**src/rtl/rx_8b10b_deframer.sv**
```systemverilog
// Receive deframer: 8b/10b decode with running-disparity tracking, K.28.1 sync hunt,
// payload delivery and K.23.7 + little-endian CRC-32 trailer check. All outputs registered.
module rx_8b10b_deframer #(
    parameter int unsigned SYNC_LEN = 4,
    parameter logic [31:0] CRC_INIT = 32'hFFFF_FFFF
) (
    input  logic       clk,
    input  logic       reset,
    input  logic       pushin,
    input  logic [9:0] datain,
    input  logic       startin,
    output logic       pushout,
    output logic [8:0] dataout,
    output logic       startout,
    output logic       endout,
    output logic       crc_err,
    output logic       sym_err,
    output logic       disp_err
);
    localparam int unsigned CW = $clog2(SYNC_LEN + 1);

    typedef enum logic [2:0] {StHunt, StSync, StData, StCrcb, StTerm} state_t;

    state_t        r_state;
    logic [CW-1:0] r_cnt;
    logic          r_rd;
    logic [31:0]   r_crc, r_rx_crc;
    logic [1:0]    r_idx;
    logic          r_pushout, r_startout, r_endout, r_crc_err, r_sym_err, r_disp_err;
    logic [8:0]    r_dataout;

    logic [5:0]    w_6b;
    logic [3:0]    w_4b, w_4k;
    logic [2:0]    w_n6, w_n4;
    logic [4:0]    w_x;
    logic [2:0]    w_y;
    logic [7:0]    w_byte;
    logic          w_6ok, w_4ok, w_k28, w_k, w_rd6, w_rd4, w_dbad, w_sbad;
    logic          w_is_sync, w_is_eop, w_is_crcmk, w_open;
    state_t        w_st;
    logic [CW-1:0] w_cnt, w_cnt_inc;

    function automatic logic [31:0] crc32_byte(input logic [31:0] crc, input logic [7:0] b);
        logic [31:0] c;
        c = crc ^ {24'd0, b};
        for (int n = 0; n < 8; n++) begin
            c = c[0] ? ((c >> 1) ^ 32'hEDB8_8320) : (c >> 1);
        end
        return c;
    endfunction

    assign w_6b = datain[9:4];
    assign w_4b = datain[3:0];
    assign w_n6 = 3'($countones(w_6b));
    assign w_n4 = 3'($countones(w_4b));
    // K.28 4b codes after 110000 are the complement of those after 001111
    assign w_4k = (w_6b == 6'b110000) ? ~w_4b : w_4b;

    always_comb begin
        w_6ok = 1'b1;
        w_x   = 5'd0;
        w_k28 = 1'b0;
        case (w_6b)
            6'b100111, 6'b011000: w_x = 5'd0;
            6'b011101, 6'b100010: w_x = 5'd1;
            6'b101101, 6'b010010: w_x = 5'd2;
            6'b110001:            w_x = 5'd3;
            6'b110101, 6'b001010: w_x = 5'd4;
            6'b101001:            w_x = 5'd5;
            6'b011001:            w_x = 5'd6;
            6'b111000, 6'b000111: w_x = 5'd7;
            6'b111001, 6'b000110: w_x = 5'd8;
            6'b100101:            w_x = 5'd9;
            6'b010101:            w_x = 5'd10;
            6'b110100:            w_x = 5'd11;
            6'b001101:            w_x = 5'd12;
            6'b101100:            w_x = 5'd13;
            6'b011100:            w_x = 5'd14;
            6'b010111, 6'b101000: w_x = 5'd15;
            6'b011011, 6'b100100: w_x = 5'd16;
            6'b100011:            w_x = 5'd17;
            6'b010011:            w_x = 5'd18;
            6'b110010:            w_x = 5'd19;
            6'b001011:            w_x = 5'd20;
            6'b101010:            w_x = 5'd21;
            6'b011010:            w_x = 5'd22;
            6'b111010, 6'b000101: w_x = 5'd23;
            6'b110011, 6'b001100: w_x = 5'd24;
            6'b100110:            w_x = 5'd25;
            6'b010110:            w_x = 5'd26;
            6'b110110, 6'b001001: w_x = 5'd27;
            6'b001110:            w_x = 5'd28;
            6'b101110, 6'b010001: w_x = 5'd29;
            6'b011110, 6'b100001: w_x = 5'd30;
            6'b101011, 6'b010100: w_x = 5'd31;
            6'b001111, 6'b110000: begin w_x = 5'd28; w_k28 = 1'b1; end
            default:              w_6ok = 1'b0;
        endcase

        w_4ok = 1'b1;
        w_y   = 3'd0;
        w_k   = w_k28;
        if (w_k28) begin
            case (w_4k)
                4'b0100: w_y = 3'd0;
                4'b1001: w_y = 3'd1;
                4'b0101: w_y = 3'd2;
                4'b0011: w_y = 3'd3;
                4'b0010: w_y = 3'd4;
                4'b1010: w_y = 3'd5;
                4'b0110: w_y = 3'd6;
                4'b1000: w_y = 3'd7;
                default: w_4ok = 1'b0;
            endcase
        end else begin
            case (w_4b)
                4'b1011, 4'b0100: w_y = 3'd0;
                4'b1001:          w_y = 3'd1;
                4'b0101:          w_y = 3'd2;
                4'b1100, 4'b0011: w_y = 3'd3;
                4'b1101, 4'b0010: w_y = 3'd4;
                4'b1010:          w_y = 3'd5;
                4'b0110:          w_y = 3'd6;
                4'b1110, 4'b0001: w_y = 3'd7;
                4'b0111, 4'b1000: begin
                    w_y = 3'd7;
                    w_k = (w_x == 5'd23) || (w_x == 5'd27) || (w_x == 5'd29) || (w_x == 5'd30);
                end
                default:          w_4ok = 1'b0;
            endcase
        end

        if (w_n6 > 3'd3 || w_6b == 6'b000111)      w_rd6 = 1'b1;
        else if (w_n6 < 3'd3 || w_6b == 6'b111000) w_rd6 = 1'b0;
        else                                       w_rd6 = r_rd;
        if (w_n4 > 3'd2 || w_4b == 4'b0011)        w_rd4 = 1'b1;
        else if (w_n4 < 3'd2 || w_4b == 4'b1100)   w_rd4 = 1'b0;
        else                                       w_rd4 = w_rd6;

        w_dbad = (r_rd && (w_n6 > 3'd3 || w_6b == 6'b111000)) ||
                 (!r_rd && (w_n6 < 3'd3 || w_6b == 6'b000111)) ||
                 (w_rd6 && (w_n4 > 3'd2 || w_4b == 4'b1100)) ||
                 (!w_rd6 && (w_n4 < 3'd2 || w_4b == 4'b0011));
        w_sbad = !w_6ok || !w_4ok || (w_k28 && w_y == 3'd7);
    end

    assign w_byte     = {w_y, w_x};
    assign w_is_sync  = w_k && (w_byte == 8'h3C);
    assign w_is_eop   = w_k && (w_byte == 8'hBC);
    assign w_is_crcmk = w_k && (w_byte == 8'hF7);
    assign w_open     = (r_state == StData) || (r_state == StCrcb) || (r_state == StTerm);
    assign w_st       = startin ? StHunt : r_state;
    assign w_cnt      = startin ? '0 : r_cnt;
    assign w_cnt_inc  = w_cnt + CW'(1);

    always_ff @(posedge clk) begin
        if (reset) begin
            r_state    <= StHunt;
            r_cnt      <= '0;
            r_rd       <= 1'b0;
            r_crc      <= CRC_INIT;
            r_rx_crc   <= '0;
            r_idx      <= '0;
            r_pushout  <= 1'b0;
            r_dataout  <= '0;
            r_startout <= 1'b0;
            r_endout   <= 1'b0;
            r_crc_err  <= 1'b0;
            r_sym_err  <= 1'b0;
            r_disp_err <= 1'b0;
        end else begin
            r_pushout  <= 1'b0;
            r_startout <= 1'b0;
            r_endout   <= 1'b0;
            r_crc_err  <= 1'b0;
            r_sym_err  <= 1'b0;
            r_disp_err <= 1'b0;
            if (pushin) begin
                r_rd       <= w_rd4;
                r_sym_err  <= w_sbad;
                r_disp_err <= w_dbad && !w_sbad;
                if ((startin || w_sbad) && w_open) begin
                    r_endout  <= 1'b1;
                    r_crc_err <= 1'b1;
                end
                if (w_sbad) begin
                    r_state <= StHunt;
                    r_cnt   <= '0;
                end else begin
                    case (w_st)
                        StHunt: begin
                            r_cnt   <= w_is_sync ? w_cnt_inc : '0;
                            r_state <= (w_is_sync && w_cnt_inc >= CW'(SYNC_LEN)) ? StSync : StHunt;
                        end
                        StSync: begin
                            if (w_is_eop || w_is_crcmk) begin
                                r_state <= StHunt;
                                r_cnt   <= '0;
                            end else if (!w_is_sync) begin
                                r_state    <= StData;
                                r_crc      <= crc32_byte(CRC_INIT, w_byte);
                                r_pushout  <= 1'b1;
                                r_startout <= 1'b1;
                                r_dataout  <= {w_k, w_byte};
                            end
                        end
                        StData: begin
                            if (w_is_crcmk) begin
                                r_state <= StCrcb;
                                r_idx   <= '0;
                            end else if (w_is_sync || w_is_eop) begin
                                // Sync inside a packet counts as the first of the next preamble
                                r_endout  <= 1'b1;
                                r_crc_err <= 1'b1;
                                r_state   <= StHunt;
                                r_cnt     <= w_is_sync ? CW'(1) : '0;
                            end else begin
                                r_crc     <= crc32_byte(r_crc, w_byte);
                                r_pushout <= 1'b1;
                                r_dataout <= {w_k, w_byte};
                            end
                        end
                        StCrcb: begin
                            if (w_k) begin
                                r_endout  <= 1'b1;
                                r_crc_err <= 1'b1;
                                r_state   <= StHunt;
                                r_cnt     <= '0;
                            end else begin
                                r_rx_crc[{r_idx, 3'b000} +: 8] <= w_byte;
                                r_idx <= r_idx + 2'd1;
                                if (r_idx == 2'd3) r_state <= StTerm;
                            end
                        end
                        StTerm: begin
                            r_endout  <= 1'b1;
                            r_crc_err <= !w_is_eop || (~r_crc != r_rx_crc);
                            r_state   <= StHunt;
                            r_cnt     <= '0;
                        end
                        default: begin
                            r_state <= StHunt;
                            r_cnt   <= '0;
                        end
                    endcase
                end
            end
        end
    end

    assign pushout  = r_pushout;
    assign dataout  = r_dataout;
    assign startout = r_startout;
    assign endout   = r_endout;
    assign crc_err  = r_crc_err;
    assign sym_err  = r_sym_err;
    assign disp_err = r_disp_err;
endmodule

```
**config.mk**
```make
export PLATFORM = ihp-sg13g2
export DESIGN_NAME = rx_8b10b_deframer
export DESIGN_NICKNAME = d
export VERILOG_FILES = /design/src/rtl/rx_8b10b_deframer.sv
export SDC_FILE = /design/constraint.sdc
export NUM_CORES = 1
export LEC_CHECK = 0
export BUFFER_PORTS_ARGS = -buffer_cell sg13g2_buf_2
export CORE_ASPECT_RATIO = 1.4
export CORE_UTILIZATION = 45
export DETAILED_ROUTE_END_ITERATION = 12
export PLACE_DENSITY_LB_ADDON = 0.25
export SYNTH_ARGS = -nofsm -noshare
export SYNTH_HDL_FRONTEND = slang
export SYNTH_SLANG_ARGS = --single-unit
export TNS_END_PERCENT = 10
```
**constraint.sdc**
```tcl
create_clock -name clk -period 3.7 [get_ports clk]
set_input_delay 1.11 -clock clk [delete_from_list [all_inputs] [get_ports clk]]
set_output_delay 1.11 -clock clk [all_outputs]
set_load 0.05 [all_outputs]
```
# Word level (Yosys, flattened, before mapping)
# Index checks and enable logic that the tools add are counted.
[word_totals] reg_bits=88 input_bits=14 out_inout_bits=15 elab_cells=305
[classes] n_addsub=11 magnitude_cmp=5 eq_ne=100 n_shift=2 muxes=78 n_bitwise=24 reduce_logical=72
[op_table] operator="2-to-1 mux 32 bit" count=20
[op_table] operator="inverter 13 -> 14 bit" count=16
[op_table] operator="case mux 5 bit (31 select lines)" count=1
[op_table] operator="== test 6 bit, second input constant" count=24
[op_table] operator="== test 6 x 5 -> 1 bit, second input constant" count=14
[op_table] operator="case mux 32 bit (2 select lines)" count=1
[op_table] operator="2-to-1 mux 3 bit" count=16
[op_table] operator="OR reduction 48 bit" count=1
[op_table] operator="== test 6 x 4 -> 1 bit, second input constant" count=7
[op_table] operator="case mux 3 bit (7 select lines)" count=2
[op_table] operator="== test 4 bit, second input constant" count=10
[op_table] operator="2-to-1 mux 9 bit" count=4
[op_table] operator="OR reduction 2 bit" count=18
[op_table] operator="bitwise mux 32 bit" count=1
[op_table] operator="inequality test 32 bit" count=1
[op_table] operator="inverter 32 bit" count=1
[op_table] operator="inverter 8 -> 32 bit" count=1
[op_table] operator="variable shift 8 x 7 -> 32 bit, first input constant" count=1
[op_table] operator="variable part select 8 x 7 -> 32 bit" count=1
[op_table] operator="bitwise XOR 32 x 8 -> 32 bit" count=1
[op_table] operator="== test 4 x 3 -> 1 bit, second input constant" count=7
[op_table] operator="case mux 3 bit (4 select lines)" count=2
[op_table] operator="2-to-1 mux 1 bit" count=23
[op_table] operator="logical OR 1 bit" count=22
[op_table] operator="other kinds (41)" count=97

# Depth between registers and ports, before layout
# Gate-level depths: netlist of run 1.
[logic_depth] ltp_word=25 mapped_depth=17 ltp_nobuf=10

# Worst setup path before layout of run 1
# No wires, ideal clock.
[synth_timing] path_type="input to register" from="input port datain[4]" to="register r_crc[25]" setup_ps=127 arrival_ps=2960 required_ps=3573 slack_ps=612 cell_stages=16 path_buffers=6 path_cell_list="buf_8 or3_1 buf_8 or2_1 buf_8 and2_2 buf_8 a221oi_1 buf_4 xnor2_1 xnor2_1 buf_8 xnor2_1 xnor2_1 mux2_1 o21ai_1"
[synth_between] elab_chain_len=19 word_cells_on_any_way=143 cone_classes="68 x eq/ne; 31 x mux; 13 x bitwise; 31 x reduce/logical"
[synth_lines] element="from (decl)" line="10" rtl="input logic [9:0] datain,"
[synth_lines] element="branches (longest 19 deep; another with bitwise XOR 32 x 8 -> 32 bit)"
[synth_lines] element="to (signal assigned)" line="201" rtl="r_crc <= crc32_byte(CRC_INIT, w_byte);"
[synth_lines] element="to (signal assigned)" line="218" rtl="r_crc <= crc32_byte(r_crc, w_byte);"
[synth_lines] element="to (decl)" line="27" rtl="logic [31:0] r_crc, r_rx_crc;"
# Parallel ways; which one is timed is not known. The select of a mux whose other input is x is not followed.
# A chain may end at the register's enable or synchronous reset.

# Worst setup path in the final report of run 1
[layout_timing] from="input port datain[9]" to="register r_crc[16]"
[layout_between] elab_chain_len=18 word_cells_on_any_way=139 cone_classes="68 x eq/ne; 31 x mux; 9 x bitwise; 31 x reduce/logical"
[layout_lines] element="== test 6 bit (tied with other cells)" line="57, 63"
[layout_lines] element="OR reduction 3 bit (no source line) / OR reduction 2 bit (equally long branches)"
[layout_lines] element="case mux 5 bit (31 select lines)" line="63" rtl="case (w_6b)"
[layout_lines] element="bitwise XOR 32 x 8 -> 32 bit / inverter 8 -> 32 bit (equally long branches)"
[layout_lines] element="2-to-1 mux 32 bit (2 in a row)" line="47" rtl="c = c[0] ? ((c >> 1) ^ 32'hEDB8_8320) : (c >> 1);"
[layout_lines] element="inverter 13 -> 14 bit (no source line)"
[layout_lines] element="2-to-1 mux 32 bit" line="47"
[layout_lines] element="inverter 13 -> 14 bit (no source line)"
[layout_lines] element="2-to-1 mux 32 bit" line="47"
[layout_lines] element="inverter 13 -> 14 bit (no source line)"
[layout_lines] element="2-to-1 mux 32 bit (4 in a row)" line="47"
[layout_lines] element="2-to-1 mux 32 bit, on equally long branches" line="211, 199"
[layout_lines] element="2-to-1 mux 32 bit, on equally long branches" line="208, 196"
[layout_lines] element="case mux 32 bit (2 select lines)" line="190" rtl="case (w_st)"
# Several ways; a longest one is shown, not always the timed one. The select of a mux whose other input is x is not followed.

==> reports/metrics.sh, run 1 <==
RESULT_OF_THE_RUN='finished with violations'
VIOLATIONS='fanout limit'
CLOCK_TREE.HTREE_LEVEL_COUNT=4
CRITPATHSLOWESTCELL='sg13g2_nor4_2'
POSTSYNTH.TOPFLOPCELL='sg13g2_dfrbpq_1'
NUMBER_OF_ANTENNA_VIOLATIONS_AT_THE_FIRST_CHECK_IN_GLOBAL_ROUTING=0
SYNTHCELLS=1000
VIA_PER_INSTANCE_RATIO=6.39
CLOCK_BUFFERS_CREATED_BY_TRITONCTS=17
CELLS_TRAVERSED_ALONG_THE_WORST_TIMING_PATH='buf_2 -> buf_1 -> buf_1 -> buf_1 -> buf_1 -> and3_1 -> nor2_1 -> and4_1 -> nor4_2 -> xnor2_1 -> buf_1 -> xnor2_1 -> xnor2_1 -> a21oi_1 -> a22oi_1'
FINALCRITICALPERIOD_NS=3.46
FINAL.SETUP_SKEW_NS=0.0116
FANOUT_VIOLATIONS=1
NETS=1162
SYNTH_SIMPLE_GATE_AREA_SHARE=0.256
GR-USAGE-METAL4=0.00689
SYNTH_COMMON_CELLS='sg13g2_xnor2_1 (103), sg13g2_nor2_1 (97), sg13g2_a21oi_1 (93)'
LAYOUT-DRIVE-GT1-SHARE=0.0529
FLOORPLAN.INITIALDENSITY=0.454
NUM_TAP_CELLS=0
IOPINCOUNT=29
PLACE_WORST_SETUP_SLACK_NS=0.0290
BUFFER_AND_INVERTER_COUNT_ON_THE_WORST_PATH=6
GRT_SETUP_UNREPAIRED='no'
WORST-R2R-SETUP-SLACK_NS=1.66
DESIGN.CORE.AREA_UM2=29900
N_ANTENNA_CELL=0
SYNTHDOMINANTCELLAREASHARE=0.318
CTS_SINKS=88
CRITICAL_PATH.REG2REG.STARTPOINT='r_state[1]'
DRTITER0DRC=543
CRITICAL_PATH.TOP_DELAY_FAMILY='buffers and inverters'
FINAL_SETUP_SLACK_OF_THE_WORST_PATH_NS=0.239
ACHIEVABLE-FREQUENCY_MHz=289
SYNTH_AREA_PER_CELL_UM2=13.6
GRT_PASS1_VIAS=7020
GLOBAL_ROUTE_WIRE_LENGTH_BEFORE_REPAIR_MM=47.3
DIE_WIDTH_UM=182
METAL3_USAGE=0.132
WORSTSETUPENDPOINTTYPE='register'
TRITONCTS='built'
CRITICAL-PATH-MAX-STAGE-DELAY_NS=0.30
ANTENNA_LEFT=0
POST_CTS_HOLD_BUFFER_COUNT=0
COMPLEX_GATE_FRACTION_OF_THE_SYNTHESIZED_AREA=0.165
SYNTHDOMINANTAREACELLTYPE='sg13g2_dfrbpq_1'
POST-CTS-SETUP-BUFFERS=0
MAX_CAP_VIOLATIONS=0
CLKLATENCYLATEPIN_NS=0.30
GRT_START_MAX_NET_PINS=17
FINAL_NUMBER_OF_SETUP_VIOLATING_ENDPOINTS=0
MAX-SLEW-MARGIN-REL=0.822
CTS.CLK_SLEW.WORST_PATHS_NS=0.03
FIN_CRIT_SHARE=0.935
YOSYSSEQAREASHARE=0.318
SYNTHXORXNORAREAFRAC=0.158
ROWS=54
GROUTE.LAYER.METAL2.USAGE=0.257
IRDROPWORSTVDD_mV=11.2
TIMING.SETUP.CRITICAL_PATH_CLASS='input port to register'
DETAILROUTE.VIA_COUNT=7377
SETUP.WORST_PATH.START_CLASS='input port'
HOLD_START='dataout[3]'
GRT_USAGE=0.0951
SYNTHMOSTINSTANTIATEDCELL='sg13g2_xnor2_1'
ROUTABILITYCONGESTION=0.508
YS_SEQ_ELEMENTS=88
CP_ARRIVAL_NS=3.62
FINALHOLDWORSTSLACK_NS=0.299
GRT-OVFL-TOTAL=0
LEAKAGE_nW=982
PWR_DENSITY_CELL_nW_PER_UM2=187
SETUP.WORST_PATH.START='datain[9]'
SYNTH.LIB_CELLS_USED.DISTINCT=36
DRT_FIRST_PASS_ITERS=4
P_R_AREA_GROWTH_VS_SYN_PCT=11.3
FP.DIEAREA_UM2=43700
LARGEST_FAMILY_OF_LOGIC_CELLS_BY_SYNTHESIZED_AREA='simple AND/OR/NAND/NOR gates'
SYNTHESIS.AREA_UM2=13600
REPORT.FINAL.HOLD_VIOL_COUNT=0
POST_CTS_RESIZED=0
HOLDCRITPATHCLASS='register to register'
TOTALNEGATIVESETUPSLACK_NS=0
CLOCKBUFFERDEPTH=2
ROUTE.DETAILED.DRC=0
DETAILEDPLACEMENTHPWL_MM=24.6
REPORT.FINAL.SLEW_VIOL_COUNT=0
WORST_ENDPOINT_REQUIRED_TIME_NS=3.86
CHIPHEIGHT_UM=241
PORTBUFFERS=28
TIMING.CRITICAL_PATH.MODE_CELL='sg13g2_buf_1'
DRT-TOTAL-WL_MM=31.2
POST_DRT_WL_PER_CELL_UM=27.0
WORST-SLEW-PIN-TRANSITION_NS=0.445
POST_SYNTH_MAIN_AREA_CONTRIBUTORS='sg13g2_dfrbpq_1 (32%), sg13g2_xnor2_1 (11%), sg13g2_a21oi_1 (6.2%)'
ROOT_BUFFER='sg13g2_buf_8'
GLOBALROUTE.BUSIESTLAYER='Metal2'
CRITPATHMAXFANOUT=8
YOSYS_WARNINGS=1
YOSYS-MUX-AREA-FRACTION=0.0214
through the flow:
stage / instance area, um2 / power, W / util / cells
2_1_floorplan: 14200 / 0.00172 / - / 1087
3_3_place_gp: 14300 / 0.00184 / 0.479 / 1129
3_5_place_dp: 14300 / 0.00185 / 0.479 / 1129
4_1_cts: 15100 / 0.00283 / 0.506 / 1154
5_1_grt: 15100 / 0.00293 / 0.506 / 1154
6_report: 15100 / 0.00283 / 0.506 / 1154
report_power, final:
group	switching, W	internal [W]
clock network	0.000325	0.000654
registers	0.0000107	0.00125
logic	0.000356	0.000228
total	0.000692	0.00214
registers in the layout (all words and copies together) (netlist names):
name / flops
r_rd: 1
r_crc: 32
sym_err: 1
r_cnt: 3
r_idx: 2
r_rx_crc: 32
endout: 1
crc_err: 1
pushout: 1
disp_err: 1
r_state: 3
dataout: 9
startout: 1
cells by family after synthesis:
family,count (synthesis)
buffers and inverters,124
AND/OR/NAND/NOR,399
AO/OA/AOI/OAI,224
other,1
multiplexers,16
XOR/XNOR,148
flip-flops,88
per-layer routing:
metal,vias to the layer above,wire [um]
Metal5,-,32
Metal1,3671,-
Metal2,3395,16300
Metal4,5,2470
Metal3,306,12400
final cells by class:
type	instances	area [um2]
repair buffers	142	1100
inverters	24	131
flip-flops and latches	88	4310
clock inverters	8	43.5
fillers	1811	14800
multi-input cells	787	8150
clock buffers	17	749
tie cells	88	639
path summary, 6_finish.rpt:
path,cells after the start,to
setup / recovery,15,r_crc[16]
hold / removal,2,dataout[3]
setup reg to reg,11,r_crc[17]
hold reg to reg,2,dataout[3]
placed cells by master, fill, tap and decap left out, types with 2 or more instances in the layout:
cell type / synthesis / layout
sg13g2_a21o_1: 11 / 11
sg13g2_a21oi_1: 93 / 93
sg13g2_a221oi_1: 20 / 20
sg13g2_a22oi_1: 30 / 30
sg13g2_and2_1: 25 / 25
sg13g2_and3_1: 5 / 5
sg13g2_and4_1: 2 / 2
sg13g2_buf_1: 64 / 107
sg13g2_buf_16: 0 / 16
sg13g2_buf_2: 14 / 34
sg13g2_dfrbpq_1: 88 / 88
sg13g2_inv_1: 24 / 32
sg13g2_mux2_1: 16 / 16
sg13g2_nand2_1: 86 / 86
sg13g2_nand2b_1: 19 / 19
sg13g2_nand3_1: 16 / 16
sg13g2_nand3b_1: 8 / 8
sg13g2_nand4_1: 12 / 12
sg13g2_nor2_1: 97 / 97
sg13g2_nor2_2: 4 / 4
sg13g2_nor2b_1: 25 / 25
sg13g2_nor3_1: 46 / 46
sg13g2_nor4_1: 15 / 15
sg13g2_o21ai_1: 70 / 70
sg13g2_or2_1: 24 / 24
sg13g2_or3_1: 6 / 6
sg13g2_or4_1: 4 / 4
sg13g2_tiehi: 1 / 88
sg13g2_xnor2_1: 103 / 103
sg13g2_xor2_1: 45 / 45
tightest hold or removal path, cell delays in order (launching register included):
cell and delay (ns):
sg13g2_dfrbpq_1 0.17, sg13g2_nand2_1 0.03, sg13g2_a21oi_1 0.05
No activity file was read; power rests on OpenSTA's default activity.
==> inputs of run 2 (changes only) <==
--- a/config.mk
+++ b/config.mk
@@ -5,6 +5,7 @@
 export SDC_FILE = /design/constraint.sdc
 export NUM_CORES = 1
 export LEC_CHECK = 0
+export ABC_AREA = 1
 export BUFFER_PORTS_ARGS = -buffer_cell sg13g2_buf_2
 export CORE_ASPECT_RATIO = 1.4
 export CORE_UTILIZATION = 45
==> constraint.sdc (replaced) <==
create_clock -name clk -period 3.2 [get_ports clk]
set_input_delay 0.96 -clock clk [delete_from_list [all_inputs] [get_ports clk]]
set_output_delay 0.96 -clock clk [all_outputs]
set_load 0.05 [all_outputs]
==> reports/metrics.sh, run 2 <==
RESULT_OF_THE_RUN='finished with violations'
VIOLATIONS='fanout limit'
WORSTSETUPENDPOINTTYPE='register'
CLOCK_BUFFERS_CREATED_BY_TRITONCTS=17  # unchanged
CRITICAL-PATH-MAX-STAGE-DELAY_NS=0.23  # -0.07 ns
NUMBER_OF_ANTENNA_VIOLATIONS_AT_THE_FIRST_CHECK_IN_GLOBAL_ROUTING=0  # unchanged
FINALCRITICALPERIOD_NS=3.01
FLOORPLAN.INITIALDENSITY=0.458  # +0.00354
DRT-TOTAL-WL_MM=27.7  # -11%
SYNTH_COMMON_CELLS='sg13g2_nand2_1 (148), sg13g2_a21oi_1 (120), sg13g2_o21ai_1 (100)'
PORTBUFFERS=28  # unchanged
GRT_SETUP_UNREPAIRED='no'
GLOBAL_ROUTE_WIRE_LENGTH_BEFORE_REPAIR_MM=42.8  # -9.6%
MAX_CAP_VIOLATIONS=0  # unchanged
YOSYSSEQAREASHARE=0.351  # +0.0333
CRITPATHSLOWESTCELL='sg13g2_nor2_1'
SYNTH_AREA_PER_CELL_UM2=13.0  # -4.3%
TOTAL_POWER_W=0.00329  # +16%
PWR_DENSITY_CELL_nW_PER_UM2=230  # +23%
LAYOUT_COMMON_CELLS='sg13g2_nand2_1 (147), sg13g2_a21oi_1 (120), sg13g2_o21ai_1 (100), sg13g2_dfrbpq_1 (88), sg13g2_tiehi (88)'
BUFFER_AND_INVERTER_COUNT_ON_THE_WORST_PATH=5  # -1
PLACEDCELLCOUNT=1109  # -1.8%
POST_CTS_HOLD_BUFFER_COUNT=0  # unchanged
FINALHOLDWORSTSLACK_NS=0.285  # -0.0136 ns
ROOT_BUFFER='sg13g2_buf_8'
ROWS=51  # -5.6%
FINAL_COMMON_CELL='sg13g2_nand2_1'
GRT_PASS1_VIAS=6524  # -7.1%
MAX-SLEW-MARGIN-REL=0.851  # +0.0284
SETUP.WORST_PATH.START_CLASS='input port'
FIN_CRIT_SHARE=0.939
SYNTHDOMINANTCELLAREASHARE=0.351  # +0.0333
DESIGN.CORE.AREA_UM2=26800  # -10%
REPORT.FINAL.HOLD_VIOL_COUNT=0  # unchanged
FANOUT_VIOLATIONS=1  # unchanged
CTS_SINKS=88  # unchanged
YS_SEQ_ELEMENTS=88  # unchanged
HOLDCRITPATHCLASS='register to register'
LEAKAGE_nW=845  # -14%
FILLERINSTANCES=1614  # -11%
SYNTHMOSTINSTANTIATEDCELL='sg13g2_nand2_1'
WORST_ENDPOINT_REQUIRED_TIME_NS=3.37  # -0.49 ns
DRTITER0DRC=480  # -12%
NUM_TAP_CELLS=0  # unchanged
IRDROPWORSTVDD_mV=11.6  # +3.5%
FINAL.SETUP_SKEW_NS=0.0126  # +0.00105 ns
TRITONCTS='built'
CLOCK_TREE.HTREE_LEVEL_COUNT=4  # unchanged
CRITICAL_PATH.TOP_DELAY_FAMILY='simple AND/OR/NAND/NOR gates'
CP_ARRIVAL_NS=3.18  # -0.44 ns
YOSYS_WARNINGS=1  # unchanged
REPORT.FINAL.SLEW_VIOL_COUNT=0  # unchanged
METAL2_LENGTH_MM=15.5  # -5.3%
POST_LAYOUT_NONFILLER_INSTANCES=1140  # -1.2%
POSTLAYOUTCELLAREA_UM2=14300  # -5.4%
POSTSYNTH.TOPFLOPCELL='sg13g2_dfrbpq_1'
CHIPHEIGHT_UM=231  # -4.2%
SYNTHDOMINANTAREACELLTYPE='sg13g2_dfrbpq_1'
CTS.CLK_SLEW.WORST_PATHS_NS=0.03  # about the same
GRT_USAGE=0.0936  # -0.00143
GRT_START_MAX_NET_PINS=17  # unchanged
VIA_PER_INSTANCE_RATIO=6.02  # -5.9%
DETAILEDPLACEMENTHPWL_MM=22.6  # -8.0%
WORST-SLEW-PIN-TRANSITION_NS=0.374  # -0.0713 ns
CLKLATENCYLATEPIN_NS=0.30  # about the same
POST_SYNTH_MAIN_AREA_CONTRIBUTORS='sg13g2_dfrbpq_1 (35%), sg13g2_xnor2_1 (10%), sg13g2_a21oi_1 (8.9%)'
TOP_LAYER_USED='Metal4'
CELLS_TRAVERSED_ALONG_THE_WORST_TIMING_PATH='buf_2 -> buf_1 -> inv_4 -> nor2_1 -> buf_1 -> nand2_1 -> o21ai_1 -> a21oi_1 -> nand2_1 -> nor2_1 -> nand2_2 -> xnor2_1 -> inv_1 -> xnor2_1 -> nand2_1 -> nand2_1 -> nand2b_1 -> nand3_1 -> nand3_1 -> nand2_1 -> nand2_1 -> nand2_1'
ROUTABILITYCONGESTION=0.485  # -4.6%
DETAILROUTE.VIA_COUNT=6858  # -7.0%
ANTENNA_LEFT=0  # unchanged
FP.DIEAREA_UM2=40300  # -7.9%
NETS=1148  # -1.2%
CRITPATHMAXFANOUT=6  # -2
TIMING.SETUP.CRITICAL_PATH_CLASS='input port to register'
DR_WL_METAL3_MM=10.2  # -18%
FINAL_NUMBER_OF_SETUP_VIOLATING_ENDPOINTS=0  # unchanged
CLOCKBUFFERDEPTH=2  # unchanged
SYNTHCELLS=946  # -5.4%
IOPINCOUNT=29  # unchanged
POST_DRT_WL_PER_CELL_UM=24.3  # -9.9%
N_ANTENNA_CELL=0  # unchanged
LAYOUT-DRIVE-GT1-SHARE=0.0825  # +0.0296
SYNTH.LIB_CELLS_USED.DISTINCT=31  # -14%
GRT-OVFL-TOTAL=0  # unchanged
DRT_FIRST_PASS_ITERS=5  # +1
ACHIEVABLE-FREQUENCY_MHz=333
METAL4ROUTEDLENGTH_MM=2.10  # -15%
DIE_WIDTH_UM=175  # -3.9%
SYNTHESIS.AREA_UM2=12300  # -9.5%
ROUTE.DETAILED.DRC=0  # unchanged
TOTALNEGATIVESETUPSLACK_NS=0  # unchanged
P_R_AREA_GROWTH_VS_SYN_PCT=16.4
DPL_CELL_AREA_UM2=13500  # -6.0%
TIMING.CRITICAL_PATH.MODE_CELL='sg13g2_nand2_1'
-- run 2: cells by family (layout without fill, tap and decap cells) --
kind of cell              count (synthesis)  in the layout  synth area share
xor gates and xnor gates                119            119             0.141
and+or+nand+nor                         360            360             0.239
DFF                                      88             88             0.351
AOI/OAI and AO/OA                       238            238             0.181
other                                     1             88          0.000591
buffers and inverters                   140            247            0.0887
-- run 2: report_power, final --
part           internal, W  switching (W)
Sequential         0.00144     0.00000129
Clock             0.000755       0.000371
Combinational     0.000267       0.000462
-- run 2: worst min-delay path, stage by stage, from the launching register on --
cell and delay (ns):
sg13g2_dfrbpq_1 0.17, sg13g2_inv_1 0.03, sg13g2_a21oi_1 0.05
-- run 2: final timing paths --
check / start / endpoint / slack [ns] / cells after the start
max reg2reg: r_state[1] / r_crc[19] / 1.37 / 14
min: dataout[1] / dataout[1] / 0.28 / 2
max: datain[9] / r_crc[17] / 0.19 / 22
min reg2reg: dataout[1] / dataout[1] / 0.28 / 2
-- run 2: metal layers --
metal   up-vias  GRT usage
Metal1     3474          -
Metal2     3107      0.265
Metal3      277      0.122
Metal4        0    0.00443
Metal5        -          0
-- run 2: final cells by class --
type	count	area, um2	area share
inverter	92	546	0.0382
sequential	88	4310	0.301
clock inverter	8	43.5	0.00304
tie	88	639	0.0447
clock buffer	17	749	0.0524
multi-input combinational	717	6880	0.481
timing repair buffer	130	1130	0.0790
-- run 2: timing repair --
action                                  CTS  global route
endpoints found under the setup margin    0             6
endpoints found under the hold margin     0             0
gates resized for setup                   0             1
setup buffers                             0             6
-- run 2: stage by stage --
stage               worst slack [ns]  utilization
floorplan                      0.294            -
global placement              -0.182        0.502
detailed placement            -0.133        0.502
CTS                            0.167        0.531
global route               0.0000948        0.533
finish                         0.194        0.533
==> inputs of run 3 (changes only) <==
--- a/config.mk
+++ b/config.mk
@@ -8,7 +8,7 @@
 export ABC_AREA = 1
 export BUFFER_PORTS_ARGS = -buffer_cell sg13g2_buf_2
 export CORE_ASPECT_RATIO = 1.4
-export CORE_UTILIZATION = 45
+export CORE_UTILIZATION = 55
 export DETAILED_ROUTE_END_ITERATION = 12
 export PLACE_DENSITY_LB_ADDON = 0.25
 export SYNTH_ARGS = -nofsm -noshare
==> reports/metrics.sh, run 3 (same netlist as run 2, synthesis figures left out) <==
GRT_SETUP_UNREPAIRED='no'
WORST-R2R-SETUP-SLACK_NS=1.36  # about the same
FP.DIEAREA_UM2=34200  # -15%
CLOCK_TREE.HTREE_LEVEL_COUNT=4  # unchanged
METAL2_LENGTH_MM=14.3  # -7.4%
WORSTSETUPENDPOINTTYPE='register'
GRT_START_MAX_NET_PINS=17  # unchanged
NETS=1135  # -1.1%
PWR_DENSITY_CELL_nW_PER_UM2=231  # +0.47%
P_R_AREA_GROWTH_VS_SYN_PCT=14.9
LEAKAGE_nW=547  # -35%
CRITPATHMAXFANOUT=5  # -1
TIMING.SETUP.CRITICAL_PATH_CLASS='input port to register'
CRITICAL_REGISTER_TO_REGISTER_PATH_ENDPOINT='r_crc[20]'
REPORT.FINAL.HOLD_VIOL_COUNT=0  # unchanged
DPL_CELL_AREA_UM2=13300  # -1.0%
PWR-SHARE-COMB=0.219  # -0.002
GRT-OVFL-TOTAL=0  # unchanged
DRT_FIRST_PASS_ITERS=5  # unchanged
POST-CTS-SETUP-BUFFERS=0  # unchanged
NUMBER_OF_ANTENNA_VIOLATIONS_AT_THE_FIRST_CHECK_IN_GLOBAL_ROUTING=0  # unchanged
POST-ROUTE-UTIL=0.646  # +0.113
MAX-SLEW-MARGIN-REL=0.850  # about the same
SWITCHINGPOWER_W=0.000821  # -1.6%
POSTLAYOUTCELLAREA_UM2=14100  # -1.3%
MAX_CAP_VIOLATIONS=0  # unchanged
LAYOUT_COMMON_CELLS='sg13g2_nand2_1 (148), sg13g2_a21oi_1 (120), sg13g2_o21ai_1 (100), sg13g2_dfrbpq_1 (88), sg13g2_tiehi (88)'
GLOBAL_ROUTE_WIRE_LENGTH_BEFORE_REPAIR_MM=42.4  # -0.91%
HOLDPATHSTAGES=2  # unchanged
FINALCRITICALPERIOD_NS=3.00  # -0.00154 ns
GRT_USAGE=0.108  # +0.0148
DRT-TOTAL-WL_MM=27.0  # -2.8%
DESIGN.CORE.AREA_UM2=21900  # -19%
CTS_SINKS=88  # unchanged
POST_CTS_HOLD_BUFFER_COUNT=0  # unchanged
TIMING.HOLD.WORST_ENDPOINT='dataout[1]'
ACHIEVABLE-FREQUENCY_MHz=333  # about the same
POWER.SHARE.SEQUENTIAL=0.440  # +0.003
DIE_WIDTH_UM=161  # -7.6%
IRDROPWORSTVDD_mV=11.2  # -4.0%
CTS.CLK_SLEW.WORST_PATHS_NS=0.03  # about the same
ROUTE.DETAILED.DRC=0  # unchanged
NUM_TAP_CELLS=0  # unchanged
ANTENNA_LEFT=0  # unchanged
CP_ARRIVAL_NS=3.19  # about the same
METAL4ROUTEDLENGTH_MM=2.76  # +32%
FINAL_COMMON_CELL='sg13g2_nand2_1'
PORTBUFFERS=28  # unchanged
DR_WL_METAL3_MM=9.89  # -2.8%
FIN_CRIT_SHARE=0.939  # about the same
FLOORPLAN.INITIALDENSITY=0.562  # +0.104
SWITCHING_SHARE=0.251  # -0.00203
RESULT_OF_THE_RUN='finished with violations'
LAYOUT-DRIVE-GT1-SHARE=0.0825  # about the same
ROUTABILITYCONGESTION=0.535  # +10%
IOPINCOUNT=29  # unchanged
WORST_R2R_PATH_DEPTH=13  # -1
N_ANTENNA_CELL=0  # unchanged
DETAILROUTE.VIA_COUNT=6888  # +0.44%
FANOUT_VIOLATIONS=1  # unchanged
REPORT.FINAL.SLEW_VIOL_COUNT=0  # unchanged
TRITONCTS='built'
VIA_PER_INSTANCE_RATIO=6.11  # +1.6%
FINAL.SETUP_SKEW_NS=0.00883  # -0.00378 ns
POWER_FRAC_CLOCK=0.341  # about the same
CLKLATENCYLATEPIN_NS=0.30  # about the same
ROOT_BUFFER='sg13g2_buf_8'
FINAL_NUMBER_OF_SETUP_VIOLATING_ENDPOINTS=0  # unchanged
CHIPHEIGHT_UM=212  # -8.1%
ROWS=46  # -9.8%
VIOLATIONS='fanout limit'
CLOCK_BUFFERS_CREATED_BY_TRITONCTS=17  # unchanged
CRITICAL_PATH.REG2REG.STARTPOINT='r_state[1]'
WORST_ENDPOINT_REQUIRED_TIME_NS=3.39  # +0.02 ns
WORST-SLEW-PIN-TRANSITION_NS=0.376  # +0.00197 ns
SETUP.WORST_PATH.START='datain[5]'
HOLD_START='dataout[1]'
CLOCKBUFFERDEPTH=2  # unchanged
HOLDCRITPATHCLASS='register to register'
DRTITER0DRC=556  # +16%
TOTAL_POWER_W=0.00327  # -0.81%
TOP_LAYER_USED='Metal4'
INTERNAL_POWER_W=0.00245  # -0.53%
DETAILEDPLACEMENTHPWL_MM=21.8  # -3.7%
SETUP.WORST_PATH.START_CLASS='input port'
GRT_PASS1_VIAS=6615  # +1.4%
POST_DRT_WL_PER_CELL_UM=23.9  # -1.6%
-- run 3: cell types whose count changed in the layout (fill, tap and decap cells not counted), moves of 2 or more --
cell | before | now
sg13g2_buf_4 | 5 | 1
sg13g2_buf_1 | 86 | 74
sg13g2_buf_8 | 4 | 2
sg13g2_buf_2 | 35 | 41
-- run 3: worst max-delay path by stage --
| stage | cells after the start | end |
|---|---|---|
| floorplan | 20 | r_crc[23] |
| global placement | 16 | r_crc[27] |
| detailed placement | 16 | r_crc[27] |
| CTS | 16 | r_crc[27] |
| global route | 24 | r_rx_crc[2] |
| finish | 18 | r_crc[20] |
-- run 3: critical path, stage by stage --
cell	delay, ns
sg13g2_buf_2	0.08
sg13g2_nor2_2	0.12
sg13g2_buf_1	0.13
sg13g2_nand2_1	0.12
sg13g2_o21ai_1	0.16
sg13g2_nor2_2	0.10
sg13g2_nand4_1	0.06
sg13g2_nor2_1	0.04
sg13g2_nand2_1	0.07
sg13g2_buf_1	0.22
sg13g2_xor2_1	0.24
sg13g2_xnor2_1	0.21
sg13g2_xnor2_1	0.22
sg13g2_a21oi_1	0.11
sg13g2_o21ai_1	0.11
sg13g2_nand3b_1	0.14
sg13g2_nand2_1	0.06
sg13g2_nand2_1	0.04
-- run 3: power by group through the flow --
| stage | logic, W | registers, W | clock network, W |
|---|---|---|---|
| finish | 0.000716 | 0.00144 | 0.00111 |
| global route | 0.000785 | 0.00144 | 0.00117 |
| CTS | 0.000700 | 0.00144 | 0.00113 |
| detailed placement | 0.000692 | 0.00145 | 0 |
| global placement | 0.000685 | 0.00145 | 0 |
| floorplan | 0.000526 | 0.00145 | 0 |
-- run 3: final cells by class --
class	count	area, um2
tie	88	639
clock inverter	8	43.5
multi-input combinational	717	6880
inverter	92	546
fill	1213	7750
clock buffer	17	749
timing repair buffer	117	947
sequential	88	4310
-- run 3: repair_timing --
action                     4_1_cts  5_1_grt
resized for setup                0        1
hold endpoints to repair         0        0
setup endpoints to repair        0        1
-- run 3: per-stage QoR --
step,TNS [ns],worst slack (ns),hold WS (ns),instances
2_1_floorplan,0,0.294,0.274,1033
3_3_place_gp,-0.166,-0.0677,0.276,1102
3_5_place_dp,-0.186,-0.0979,0.279,1102
4_1_cts,0,0.160,0.288,1127
5_1_grt,0,0.0505,0.305,1127
6_report,0,0.196,0.284,1127
-- run 3: layer usage --
layer	track usage	vias up
Metal5	0	-
Metal4	0.0116	0
Metal3	0.142	332
Metal2	0.301	3125
Metal1	-	3431
